`src/rtl/text_buffer_writer.sv`:
```
// ---------------------------------------------------------------------------
// text_buffer_writer
//
// Write-port driver for a 2D character RAM of ROWS x COLS cells, each
// DATA_WIDTH bits wide. A stream of ASCII bytes arrives over a valid/ready
// handshake. Each byte becomes at most one single-cycle RAM write, and the
// block keeps a text cursor. A clear request sweeps a space (0x20) into every
// cell.
//
// Handshake: a byte is taken on every rising edge where in_valid && in_ready.
// in_ready is combinational and depends only on the FSM state and on clear.
// The producer may hold in_valid high for any number of cycles. A byte that
// is not taken must be presented again.
//
// Ports
//   clk         system clock, rising edge
//   rst         synchronous active-high reset
//   in_valid    in_data carries a byte
//   in_data     ASCII byte
//   in_ready    byte will be taken this edge: (state == IDLE) && !clear
//   clear       request a full-buffer clear (only looked at in IDLE)
//   we          RAM write enable (registered, one cycle per write)
//   w_row       RAM write row (registered)
//   w_col       RAM write column (registered)
//   din         RAM write data (registered, zero-extended byte)
//   cur_row     cursor row
//   cur_col     cursor column
//   busy        clear sweep in progress
//   dbg_state_o FSM state (0 = IDLE, 1 = CLEAR)
// ---------------------------------------------------------------------------
module text_buffer_writer #(
    parameter int DATA_WIDTH = 8,
    parameter int ROWS       = 4,
    parameter int COLS       = 32,
    localparam int RW        = $clog2(ROWS),
    localparam int CW        = $clog2(COLS)
) (
    input  logic                  clk,
    input  logic                  rst,
    input  logic                  in_valid,
    input  logic [7:0]            in_data,
    output logic                  in_ready,
    input  logic                  clear,
    output logic                  we,
    output logic [RW-1:0]         w_row,
    output logic [CW-1:0]         w_col,
    output logic [DATA_WIDTH-1:0] din,
    output logic [RW-1:0]         cur_row,
    output logic [CW-1:0]         cur_col,
    output logic                  busy,
    output logic                  dbg_state_o
);

    typedef enum logic {
        ST_IDLE  = 1'b0,
        ST_CLEAR = 1'b1
    } state_t;

    localparam logic [7:0]    CH_BS    = 8'h08;
    localparam logic [7:0]    CH_LF    = 8'h0A;
    localparam logic [7:0]    CH_CR    = 8'h0D;
    localparam logic [7:0]    CH_SPACE = 8'h20;
    localparam logic [7:0]    CH_TILDE = 8'h7E;

    // Wrap points are compared explicitly, so that row and column counts
    // that are not a power of two still wrap correctly.
    localparam logic [RW-1:0] ROW_LAST = RW'(ROWS - 1);
    localparam logic [CW-1:0] COL_LAST = CW'(COLS - 1);

    state_t                  state_q, state_d;
    logic [RW-1:0]           cur_row_q, cur_row_d;
    logic [CW-1:0]           cur_col_q, cur_col_d;
    logic [RW-1:0]           sw_row_q, sw_row_d;   // clear-sweep position
    logic [CW-1:0]           sw_col_q, sw_col_d;
    logic                    we_q, we_d;
    logic [RW-1:0]           w_row_q, w_row_d;
    logic [CW-1:0]           w_col_q, w_col_d;
    logic [DATA_WIDTH-1:0]   din_q, din_d;

    logic                    accept;
    logic                    printable;
    logic                    col_at_last;
    logic                    row_at_last;

    assign in_ready    = (state_q == ST_IDLE) && !clear;
    assign accept      = in_valid && in_ready;
    assign printable   = (in_data >= CH_SPACE) && (in_data <= CH_TILDE);
    assign col_at_last = (cur_col_q == COL_LAST);
    assign row_at_last = (cur_row_q == ROW_LAST);

    // ------------------------------------------------------------------
    // Next-state, cursor and write-port logic
    // ------------------------------------------------------------------
    always_comb begin
        state_d   = state_q;
        cur_row_d = cur_row_q;
        cur_col_d = cur_col_q;
        sw_row_d  = sw_row_q;
        sw_col_d  = sw_col_q;
        we_d      = 1'b0;
        w_row_d   = w_row_q;
        w_col_d   = w_col_q;
        din_d     = din_q;

        unique case (state_q)
            ST_IDLE: begin
                if (clear) begin
                    // Clear wins over a simultaneous byte. in_ready is
                    // already low, so the byte stays with the producer.
                    state_d  = ST_CLEAR;
                    sw_row_d = '0;
                    sw_col_d = '0;
                end else if (accept) begin
                    if (printable) begin
                        we_d    = 1'b1;
                        w_row_d = cur_row_q;
                        w_col_d = cur_col_q;
                        din_d   = DATA_WIDTH'(in_data);
                        if (col_at_last) begin
                            cur_col_d = '0;
                            cur_row_d = row_at_last ? '0 : cur_row_q + RW'(1);
                        end else begin
                            cur_col_d = cur_col_q + CW'(1);
                        end
                    end else if (in_data == CH_LF) begin
                        cur_col_d = '0;
                        cur_row_d = row_at_last ? '0 : cur_row_q + RW'(1);
                    end else if (in_data == CH_CR) begin
                        cur_col_d = '0;
                    end else if (in_data == CH_BS) begin
                        // Step back one cell and blank it. At the origin the
                        // byte is taken but nothing happens.
                        if (cur_col_q != '0) begin
                            cur_col_d = cur_col_q - CW'(1);
                            we_d      = 1'b1;
                            w_row_d   = cur_row_q;
                            w_col_d   = cur_col_q - CW'(1);
                            din_d     = DATA_WIDTH'(CH_SPACE);
                        end else if (cur_row_q != '0) begin
                            cur_row_d = cur_row_q - RW'(1);
                            cur_col_d = COL_LAST;
                            we_d      = 1'b1;
                            w_row_d   = cur_row_q - RW'(1);
                            w_col_d   = COL_LAST;
                            din_d     = DATA_WIDTH'(CH_SPACE);
                        end
                    end
                    // Any other byte is taken and dropped.
                end
            end

            ST_CLEAR: begin
                // One cell per cycle in row-major order. clear is not looked
                // at here, so a repeated request cannot restart the sweep.
                we_d    = 1'b1;
                w_row_d = sw_row_q;
                w_col_d = sw_col_q;
                din_d   = DATA_WIDTH'(CH_SPACE);
                if (sw_col_q == COL_LAST) begin
                    sw_col_d = '0;
                    if (sw_row_q == ROW_LAST) begin
                        state_d   = ST_IDLE;
                        sw_row_d  = '0;
                        cur_row_d = '0;
                        cur_col_d = '0;
                    end else begin
                        sw_row_d = sw_row_q + RW'(1);
                    end
                end else begin
                    sw_col_d = sw_col_q + CW'(1);
                end
            end

            default: begin
                state_d = ST_IDLE;
            end
        endcase
    end

    // ------------------------------------------------------------------
    // State registers
    // ------------------------------------------------------------------
    always_ff @(posedge clk) begin
        if (rst) begin
            state_q   <= ST_IDLE;
            cur_row_q <= '0;
            cur_col_q <= '0;
            sw_row_q  <= '0;
            sw_col_q  <= '0;
            we_q      <= 1'b0;
            w_row_q   <= '0;
            w_col_q   <= '0;
            din_q     <= '0;
        end else begin
            state_q   <= state_d;
            cur_row_q <= cur_row_d;
            cur_col_q <= cur_col_d;
            sw_row_q  <= sw_row_d;
            sw_col_q  <= sw_col_d;
            we_q      <= we_d;
            w_row_q   <= w_row_d;
            w_col_q   <= w_col_d;
            din_q     <= din_d;
        end
    end

    assign we          = we_q;
    assign w_row       = w_row_q;
    assign w_col       = w_col_q;
    assign din         = din_q;
    assign cur_row     = cur_row_q;
    assign cur_col     = cur_col_q;
    assign busy        = (state_q == ST_CLEAR);
    assign dbg_state_o = state_q;

endmodule

```
`config.mk`:
```
export PLATFORM = ihp-sg13g2
export DESIGN_NAME = text_buffer_writer
export DESIGN_NICKNAME = d
export VERILOG_FILES = /design/src/rtl/text_buffer_writer.sv
export SDC_FILE = /design/constraint.sdc
export NUM_CORES = 1
export LEC_CHECK = 0
export ABC_AREA = 1
export BUFFER_PORTS_ARGS = -buffer_cell sg13g2_buf_4
export CORE_MARGIN = 24
export CORE_UTILIZATION = 28
export DETAILED_ROUTE_END_ITERATION = 10
export PLACE_DENSITY_LB_ADDON = 0.1
export SYNTH_ARGS = -nofsm -noshare
export SYNTH_HDL_FRONTEND = slang
export SYNTH_SLANG_ARGS = --single-unit
```
`constraint.sdc`:
```
create_clock -name clk -period 1.5 [get_ports clk]
set_input_delay 0.3 -clock clk [delete_from_list [all_inputs] [get_ports clk]]
set_output_delay 0.3 -clock clk [all_outputs]
set_load 0.005 [all_outputs]
```
==> qor.csv, run 1 <==
stage,metric,value,unit
die,tapCellCount,0,
die,io_pins,38,
sta,setup_violations,0,
route,postRouteAntennaNets,0,
critical_path,criticalPathCategory,flip-flop to flip-flop,
sta,drv_fanout,0,
sta,max_freq,0.7675,GHz
synthesis,synth.area.top_cells,"dfrbpq_1 (42%), nand2_1 (13%), nor2_1 (8.3%)",
clocking,clk_path_buf_depth,2,
global_route,grt_pass1_vias,1977,
cells_and_area,drive_above_1_share,18.54,%
power,vdd_drop_max,7209,uV
placed_design,place.gp.congestion,0.4965,
sta,clock_skew,0.006986,ns
synthesis,synth.distinct_cells,30,
route,viasPerCell,5.163,
power,power_density,454.2,nW/um2
synthesis,yosysWarnings,1,
hold_path,hold_end,busy,
critical_path,startpoint,cur_col[1],
critical_path,r2r_end,cur_row[1],
critical_path,r2r_slack,0.20,ns
global_route,grt_max_degree,9,
clocking,cts_hold_buf,0,
synthesis,synth-main-ff-cell,dfrbpq_1,
global_route,global_route.usage.metal3,7.532,%
global_route,overflow,0,
critical_path,critPathMaxStageDelay,0.21,ns
hold_path,min_path_type,input port to flip-flop,
route,num_vias,1838,
critical_path,reg2reg_depth,11,
sta,slew_headroom,90.22,%
hold_path,holdPathStages,2,
cells_and_area,antenna_cells,0,
critical_path,crit_top_cell,nand2_1,
global_route,busiest_layer,Metal2,
route,drc,0,
synthesis,synth_top_area_cell,dfrbpq_1,
sta,final_max_slew_viol_count,0,
cells_and_area,finish.net_count,368,
die,dieArea,25490,um2
placed_design,placed_area,4249,um2
synthesis,syn_avg_cell_area,12.88,um2
global_route,gr-usage-metal2,10.50,%
route,post_drt_wl_per_cell,22.21,um
synthesis,synth_common_cells,"nand2_1 (64), nor2_1 (40), dfrbpq_1 (30), inv_1 (23), nand3_1 (19)",
global_route,grt_use_metal4,0,%
critical_path,startpoint_type,flip-flop,
route,drtIter0Drc,68,
sta,setup_ws,0.1970,ns
synthesis,synth_top_area_share,42.10,%
flow_run,maxCapViolations,0,
placed_design,port_buffers,36,
sta,tightest_slew,0.2452,ns
synthesis,seq_area_frac_synth,42.10,%
sta,rsz0062_at_grt,false,
sta,finalCritPeriodShare,86.87,%
critical_path,worstPathCellList,"nor2_2, nand3_1, buf_1, nor2_1, nand2_1, nand2_1, nor2_2, nand2b_1, nand2_1, nand2_1, nor2b_1",
synthesis,synth_most_common_cell,nand2_1,
sta,final_hold_viol_count,0,
die,row_count,28,
synthesis,syn_inst,271,
sta,fin_crit,1.303,ns
cells_and_area,fin_area,4416,um2
clocking,insertion_delay,0.23,ns
die,core,11790,um2
critical_path,cp_slowest_cell,dfrbpq_1,
clocking,cts_made_buffers,9,
critical_path,cp-end-kind,flip-flop,
cells_and_area,syn2layout_area_growth,26.51,%
clocking,cts_root_buf,buf_4,
hold_path,worstHoldStart,rst,
critical_path,worstPathArrival,1.41,ns
global_route,antenna_found_initial,0,
synthesis,synthesis.area,3491,um2
die,die_h,159.7,um
clocking,cts_sinks,30,
die,die_w,159.7,um
placed_design,post-place-ws,0.04523,ns
clocking,cts_tree,built,
critical_path,rr_startpoint,cur_col[1],
clocking,path_clk_slew,0.04,ns
global_route,grt_pass1_wl,12.42,mm
route,drt_wl_total,7.905,mm
clocking,htreeDepth,3,
critical_path,worst_ep_required_time,1.61,ns
outcome,status,"complete, no violations",
synthesis,ys_seq_elements,30,
cells_and_area,post-route-util,37.47,%
die,start_util,29.62,%
power,power.leakage,471.8,nW
route,drtPass1Iterations,4,
sta,tns,0,ns
global_route,gr-usage-all-layers,4.431,%
critical_path,crit_fanout,5,
placed_design,hpwl,6.318,mm
[per-stage QoR]
stage	cells	hold WS, ns	power (W)
floorplan	300	0.2760	0.001423
global placement	342	0.2952	0.001582
detailed placement	342	0.2975	0.001580
CTS	353	0.2062	0.002024
global route	356	0.1982	0.002124
finish	356	0.2166	0.002006
[cell usage in the layout, fill, tap and decap left out, drive strengths merged]
cell type   n
a21o        1
xnor2       4
nand2b      6
nor2b      12
a21oi      19
tielo       1
nand3      19
and4        1
inv        28
a22oi       2
nor3       10
buf        64
xor2        1
nor2       45
o21ai      13
nor4        1
nand2      66
tiehi      30
dfrbpq     30
a221oi      1
nand4       2
[final cells by class]
cell class	instances	area (um2)
Clock buffer	9	130.6
Clock inverter	2	10.89
Fill cell	813	7370
Inverter	26	152.4
Multi-Input combinational cell	203	1747
Sequential cell	30	1471
Tie cell	31	225.0
Timing Repair Buffer	55	678.6
[worst max-delay path, delay by kind of cell (launching register included)]
kind	cells	cell delay, ns
AND/OR/NAND/NOR	10	0.85
flip-flops	1	0.21
buffers and inverters	1	0.11
[layer usage]
| metal | routed length (um) | share of wire, % | vias to the layer above |
|---|---|---|---|
| Metal5 | 0 | 0 | - |
| Metal4 | 86 | 1.1 | 0 |
| Metal3 | 3569 | 45 | 24 |
| Metal2 | 4250 | 54 | 786 |
| Metal1 | - | - | 1028 |
[worst max path at each step]
stage                       endpoint  slack, ns  cells past startpoint
final                     cur_row[1]       0.20                     11
after global routing          din[3]       0.03                     10
after CTS                     din[3]       0.14                     10
after detailed placement    w_row[0]       0.05                     12
after global placement      w_row[0]       0.06                     12
after floorplan               din[5]       0.30                     11
[report_power, final]
part	internal [W]	total [W]	switching, W
registers	0.00116	0.00119	0.0000302
logic	0.000171	0.000383	0.000212
clock network	0.000223	0.000436	0.000213
[cell families (layout without fill, tap and decap cells)]
family / after synthesis / in the layout / synth area share [%]
AOI/OAI and AO/OA: 36 / 36 / 9.873
other: 2 / 31 / 0.4158
and+or+nand+nor: 162 / 162 / 38.10
DFF: 30 / 30 / 42.10
xor gates and xnor gates: 5 / 5 / 2.079
buffers and inverters: 36 / 92 / 7.433
[flip-flops by register name, summed over array words and instances (netlist names)]
register / cells
busy: 1
cur_col: 5
cur_row: 2
din: 7
sw_col_q: 5
sw_row_q: 2
w_col: 5
w_row: 2
we: 1
[timing repair]
item | in CTS | in global routing
endpoints found under the setup margin | 0 | 2
setup buffers | 0 | 3
gates resized for setup | 0 | 2
Power figures use the tool's default switching activity.
==> run 2, diff against run 1 <==
==> constraint.sdc (replaced) <==
create_clock -name clk -period 1.5 [get_ports clk]
set_input_delay 0.3 -clock clk [delete_from_list [all_inputs] [get_ports clk]]
set_output_delay 0.3 -clock clk [all_outputs]
set_load 0.02 [all_outputs]
==> run 2 against run 1 <==
Net effect:
- first-iteration DRC count rose by 50%
- global-route usage fell by 0.13 points
- setup slack got worse by 0.054 ns
- worst hold slack improved by 0.011 ns
- clock skew fell by 0.0018 ns
- largest cell class unchanged
==> qor.csv, run 2 (synthesis gave the netlist of run 1 again) <==
stage,metric,value,unit
outcome,status,"complete, no violations",
sta,fin_crit,1.357,ns
sta,max_freq,0.7367,GHz
clocking,cts_hold_buf,0,
critical_path,critPathMaxStageDelay,0.22,ns
placed_design,port_buffers,36,
cells_and_area,drive_above_1_share,18.13,%
hold_path,worstHoldStart,rst,
route,postRouteAntennaNets,0,
critical_path,criticalPathCategory,flip-flop to flip-flop,
critical_path,worstPathCellList,"inv_1, nand3_1, nor3_2, nor2_1, nor2_2, nor2_2, inv_4, buf_4, nand2_1, a21oi_1",
sta,setup_ws,0.1425,ns
sta,final_max_slew_viol_count,0,
cells_and_area,syn2layout_area_growth,25.68,%
clocking,post-cts-setup-buffers,0,
cells_and_area,seqCellArea,1470,um2
cells_and_area,layout_common_cells,"nand2_1 (64), buf_4 (46), nor2_1 (39), dfrbpq_1 (30), tiehi (30)",
critical_path,crit_fanout,8,
sta,drv_fanout,0,
die,row_count,28,
critical_path,cp-end-kind,flip-flop,
route,drt_wl_total,7.774,mm
critical_path,cp_top_family,simple AND/OR/NAND/NOR gates,
route,drtPass1Iterations,4,
critical_path,startpoint_type,flip-flop,
route,drtIter0Drc,102,
global_route,grt_pass1_wl,11.98,mm
global_route,antenna_found_initial,0,
critical_path,crit_top_cell,nor2_2,
cells_and_area,largest_register_ffs,7,
die,io_pins,38,
die,die_w,159.7,um
critical_path,rr_startpoint,cur_col[3],
sta,slew_headroom,89.78,%
cells_and_area,final_common_cell,nand2_1,
cells_and_area,nFillCells,829,
die,tapCellCount,0,
critical_path,cp_slowest_cell,nand3_1,
global_route,gr-usage-all-layers,4.305,%
global_route,overflow,0,
sta,clock_skew,0.005228,ns
route,drc,0,
critical_path,startpoint,cur_col[3],
critical_path,path_buf_inv,3,
placed_design,hpwl,6.355,mm
cells_and_area,finish.net_count,365,
sta,tightest_slew,0.2563,ns
power,power.leakage,472.0,nW
die,start_util,29.62,%
clocking,insertion_delay,0.23,ns
cells_and_area,multi_input_area,1751,um2
global_route,grt_max_degree,9,
clocking,cts_made_buffers,9,
die,core,11790,um2
clocking,htreeDepth,3,
sta,setup_violations,0,
clocking,cts_root_buf,buf_4,
route,num_vias,1822,
route,viasPerCell,5.161,
power,vdd_drop_max,4091,uV
clocking,cts_tree,built,
die,die_h,159.7,um
critical_path,worst_ep_required_time,1.60,ns
clocking,path_clk_slew,0.04,ns
global_route,grt_pass1_vias,1934,
clocking,clk_path_buf_depth,2,
clocking,cts_sinks,30,
sta,final_hold_viol_count,0,
route,post_drt_wl_per_cell,22.02,um
hold_path,min_path_type,input port to flip-flop,
die,dieArea,25490,um2
sta,finalCritPeriodShare,90.50,%
placed_design,place.gp.congestion,0.4959,
critical_path,worstPathArrival,1.46,ns
sta,rsz0062_at_grt,false,
power,power_density,460.9,nW/um2
placed_design,post-place-ws,0.03569,ns
cells_and_area,antenna_cells,0,
flow_run,maxCapViolations,0,
sta,tns,0,ns
[run 2: final timing paths]
| kind | end | cells past startpoint | slack [ns] |
|---|---|---|---|
| hold reg to reg | din[0] | 2 | 0.31 |
| setup reg to reg | w_col[0] | 10 | 0.14 |
| setup / recovery | w_col[0] | 10 | 0.14 |
| hold / removal | sw_col_q[0] | 2 | 0.23 |
[run 2: worst register-to-register path: cells and delay by family, from the launching register on]
family,cells,stage delay [ns]
flip-flops,1,0.21
AO/OA/AOI/OAI,1,0.07
AND/OR/NAND/NOR,6,0.64
buffers and inverters,3,0.31
[run 2: through the flow]
step           power (W)  hold WS (ns)  cell area [um2]  instances  util, %
2_1_floorplan   0.001453        0.2760             3701        300        -
3_3_place_gp    0.001610        0.2964             4242        342    35.99
3_5_place_dp    0.001609        0.2978             4242        342    35.99
4_1_cts         0.002045        0.2223             4384        353    37.19
5_1_grt         0.002131        0.2148             4387        353    37.22
6_report        0.002022        0.2280             4387        353    37.22
[run 2: timing repair]
action                                  CTS  global route
hold endpoints to repair                  0             0
resized for setup                         0             1
endpoints found under the setup margin    0             1
[run 2: routing by layer]
layer | part of all wire, % | track usage [%] | vias up | wire, um
Metal5 | 0 | 0 | - | 0
Metal4 | 0.76 | 0 | 0 | 59
Metal3 | 46 | 7.194 | 13 | 3581
Metal2 | 53 | 10.36 | 782 | 4133
Metal1 | - | - | 1027 | -
[run 2: final cells by class]
class,count,share of cell area [%]
clock buffer,9,2.978
clock inverter,2,0.2481
inverter,26,3.433
multi-input combinational,203,39.91
sequential,30,33.50
tie,31,5.128
timing repair buffer,52,14.81
[run 2: report_power, final]
part	total, W	switching, W	internal, W
sequential	0.00119	0.0000308	0.00116
combinational	0.000408	0.000241	0.000167
clock	0.000427	0.000204	0.000223
total	0.00202	0.000476	0.00155
==> run 3, diff against run 2 <==
--- a/config.mk
+++ b/config.mk
@@ -6,10 +6,9 @@
 export NUM_CORES = 1
 export LEC_CHECK = 0
 export ABC_AREA = 1
-export BUFFER_PORTS_ARGS = -buffer_cell sg13g2_buf_4
-export CORE_MARGIN = 24
 export CORE_UTILIZATION = 28
 export DETAILED_ROUTE_END_ITERATION = 10
+export DONT_BUFFER_PORTS = 1
 export PLACE_DENSITY_LB_ADDON = 0.1
 export SYNTH_ARGS = -nofsm -noshare
 export SYNTH_HDL_FRONTEND = slang
==> run 3 against run 2 <==
Net effect:
- utilization shrank 5.2 points
- count of clock-buffer cells in the layout is the same
- critical path depth is the same
- worst hold slack lost 0.11 ns
- sequential share of layout area grew 4.1 points
- clock skew grew 0.00088 ns
- sequential cell count is the same
- sequential power is essentially flat
- global-route usage grew 0.75 points
- largest power group unchanged
==> qor.csv, run 3 (synthesis gave the netlist of run 1 again) <==
stage,metric,value,unit
outcome,status,"complete, no violations",
cells_and_area,antenna_cells,0,
critical_path,worst_ep_required_time,1.61,ns
clocking,path_clk_slew,0.04,ns
route,postRouteAntennaNets,0,
cells_and_area,largest_register_ffs,7,
clocking,insertion_delay,0.23,ns
clocking,cts_root_buf,buf_4,
die,io_pins,38,
global_route,gr-usage-all-layers,5.052,%
clocking,cts_hold_buf,0,
power,vdd_drop_max,3719,uV
die,core,12210,um2
placed_design,hpwl,5.987,mm
placed_design,port_buffers,0,
critical_path,criticalPathCategory,flip-flop to flip-flop,
route,drtPass1Iterations,4,
die,row_count,29,
power,clock_power_share,22.1,%
sta,fin_crit,1.313,ns
power,p_int,0.001489,W
cells_and_area,nFillCells,844,
route,viasPerCell,5.407,
cells_and_area,syn2layout_area_growth,12.06,%
power,p_comb_share,16.1,%
critical_path,critPathMaxStageDelay,0.21,ns
sta,clock_skew,0.006109,ns
sta,final_max_slew_viol_count,0,
critical_path,cp-end-kind,flip-flop,
clocking,clk_path_buf_depth,2,
sta,setup_ws,0.1874,ns
sta,tns,0,ns
critical_path,reg2reg_depth,10,
critical_path,startpoint_type,flip-flop,
cells_and_area,layout_common_cells,"nand2_1 (64), nor2_1 (40), dfrbpq_1 (30), tiehi (30), inv_1 (25)",
flow_run,maxCapViolations,0,
clocking,post-cts-setup-buffers,0,
placed_design,post-place-ws,0.09027,ns
route,drtIter0Drc,48,
clocking,cts_sinks,30,
sta,rsz0062_at_grt,false,
global_route,overflow,0,
clocking,htreeDepth,3,
power,p_sw_share,23.36,%
route,drt_wl_total,7.355,mm
clocking,cts_made_buffers,9,
sta,setup_violations,0,
sta,max_freq,0.7619,GHz
power,power_density,497.0,nW/um2
die,dieArea,21510,um2
hold_path,min_path_type,input port to flip-flop,
die,tapCellCount,0,
cells_and_area,drive_above_1_share,8.385,%
critical_path,crit_top_cell,nor2_2,
route,num_vias,1741,
die,die_h,146.7,um
critical_path,cp_slowest_cell,nand3_1,
sta,final_hold_viol_count,0,
clocking,cts_tree,built,
critical_path,worstPathArrival,1.42,ns
cells_and_area,post-route-util,32.05,%
sta,drv_fanout,0,
power,finalPower,0.001944,W
cells_and_area,finish.net_count,334,
die,die_w,146.7,um
placed_design,place.gp.congestion,0.4938,
power,p_seq_share,61.8,%
power,power.leakage,523.0,nW
hold_path,holdPathStages,1,
cells_and_area,final_common_cell,nand2_1,
cells_and_area,seqCellArea,1470,um2
route,post_drt_wl_per_cell,22.84,um
critical_path,r2r_slack,0.19,ns
global_route,grt_pass1_vias,1795,
die,start_util,28.60,%
global_route,antenna_found_initial,0,
sta,slew_headroom,88.91,%
route,drc,0,
critical_path,worstPathCellList,"nor2_2, nand3_1, nor3_2, nor2_1, nor2_2, nor2_2, inv_4, buf_2, nand2_1, a21oi_1",
clocking,post_cts_resize_count,0,
global_route,grt_max_degree,13,
sta,finalCritPeriodShare,87.50,%
power,p_sw,0.0004542,W
global_route,grt_pass1_wl,11.63,mm
critical_path,crit_fanout,8,
cells_and_area,multi_input_area,1747,um2
sta,tightest_slew,0.2781,ns
-- run 3: cell types whose count changed in the layout (fill, tap and decap cells not counted) --
cell | before | now
buf_8 | 0 | 1
buf_2 | 2 | 1
nor2_2 | 6 | 5
nor2_1 | 39 | 40
buf_1 | 13 | 18
buf_4 | 46 | 10
-- run 3: layer usage --
metal	wire [um]	vias up	global-route usage, %	share of wire [%]
Metal3	3479	14	8.264	47
Metal2	3704	765	12.25	50
Metal5	0	-	0	0
Metal4	171	0	0.1716	2.3
Metal1	-	962	-	-
-- run 3: path summary, 6_finish.rpt --
check | end | start
worst min register to register | sw_col_q[4] | sw_col_q[4]
worst max-delay path | din[0] | cur_col[0]
worst min-delay path | w_col[0] | rst
worst max register to register | din[0] | cur_col[0]
-- run 3: area by class of cell --
class / instances / area share (%)
multi-input combinational: 203 / 44.67
sequential: 30 / 37.57
tie: 31 / 5.751
timing repair buffer: 21 / 4.545
inverter: 26 / 3.850
clock buffer: 9 / 3.340
clock inverter: 2 / 0.2783
-- run 3: metrics by stage --
stage          cells  cell area, um2  hold slack (ns)
2_1_floorplan    300            3701           0.2760
3_3_place_gp     311            3770           0.3024
3_5_place_dp     311            3770           0.3042
4_1_cts          322            3912           0.1231
5_1_grt          322            3912           0.1012
6_report         322            3912           0.1195
-- run 3: worst max-delay path: cells and delay by family (launching register included) --
family	cells	cell delay, ns
AND/OR/NAND/NOR	7	0.71
flip-flops	1	0.18
AO/OA/AOI/OAI	1	0.07
buffers and inverters	2	0.20
-- run 3: power groups by stage --
stage               Clock (W)  Combinational [W]  Sequential, W
detailed placement          0           0.000315        0.00122
global route         0.000497           0.000361        0.00121
floorplan                   0           0.000235        0.00122
CTS                  0.000449           0.000317        0.00120
finish               0.000430           0.000313        0.00120
global placement            0           0.000317        0.00122
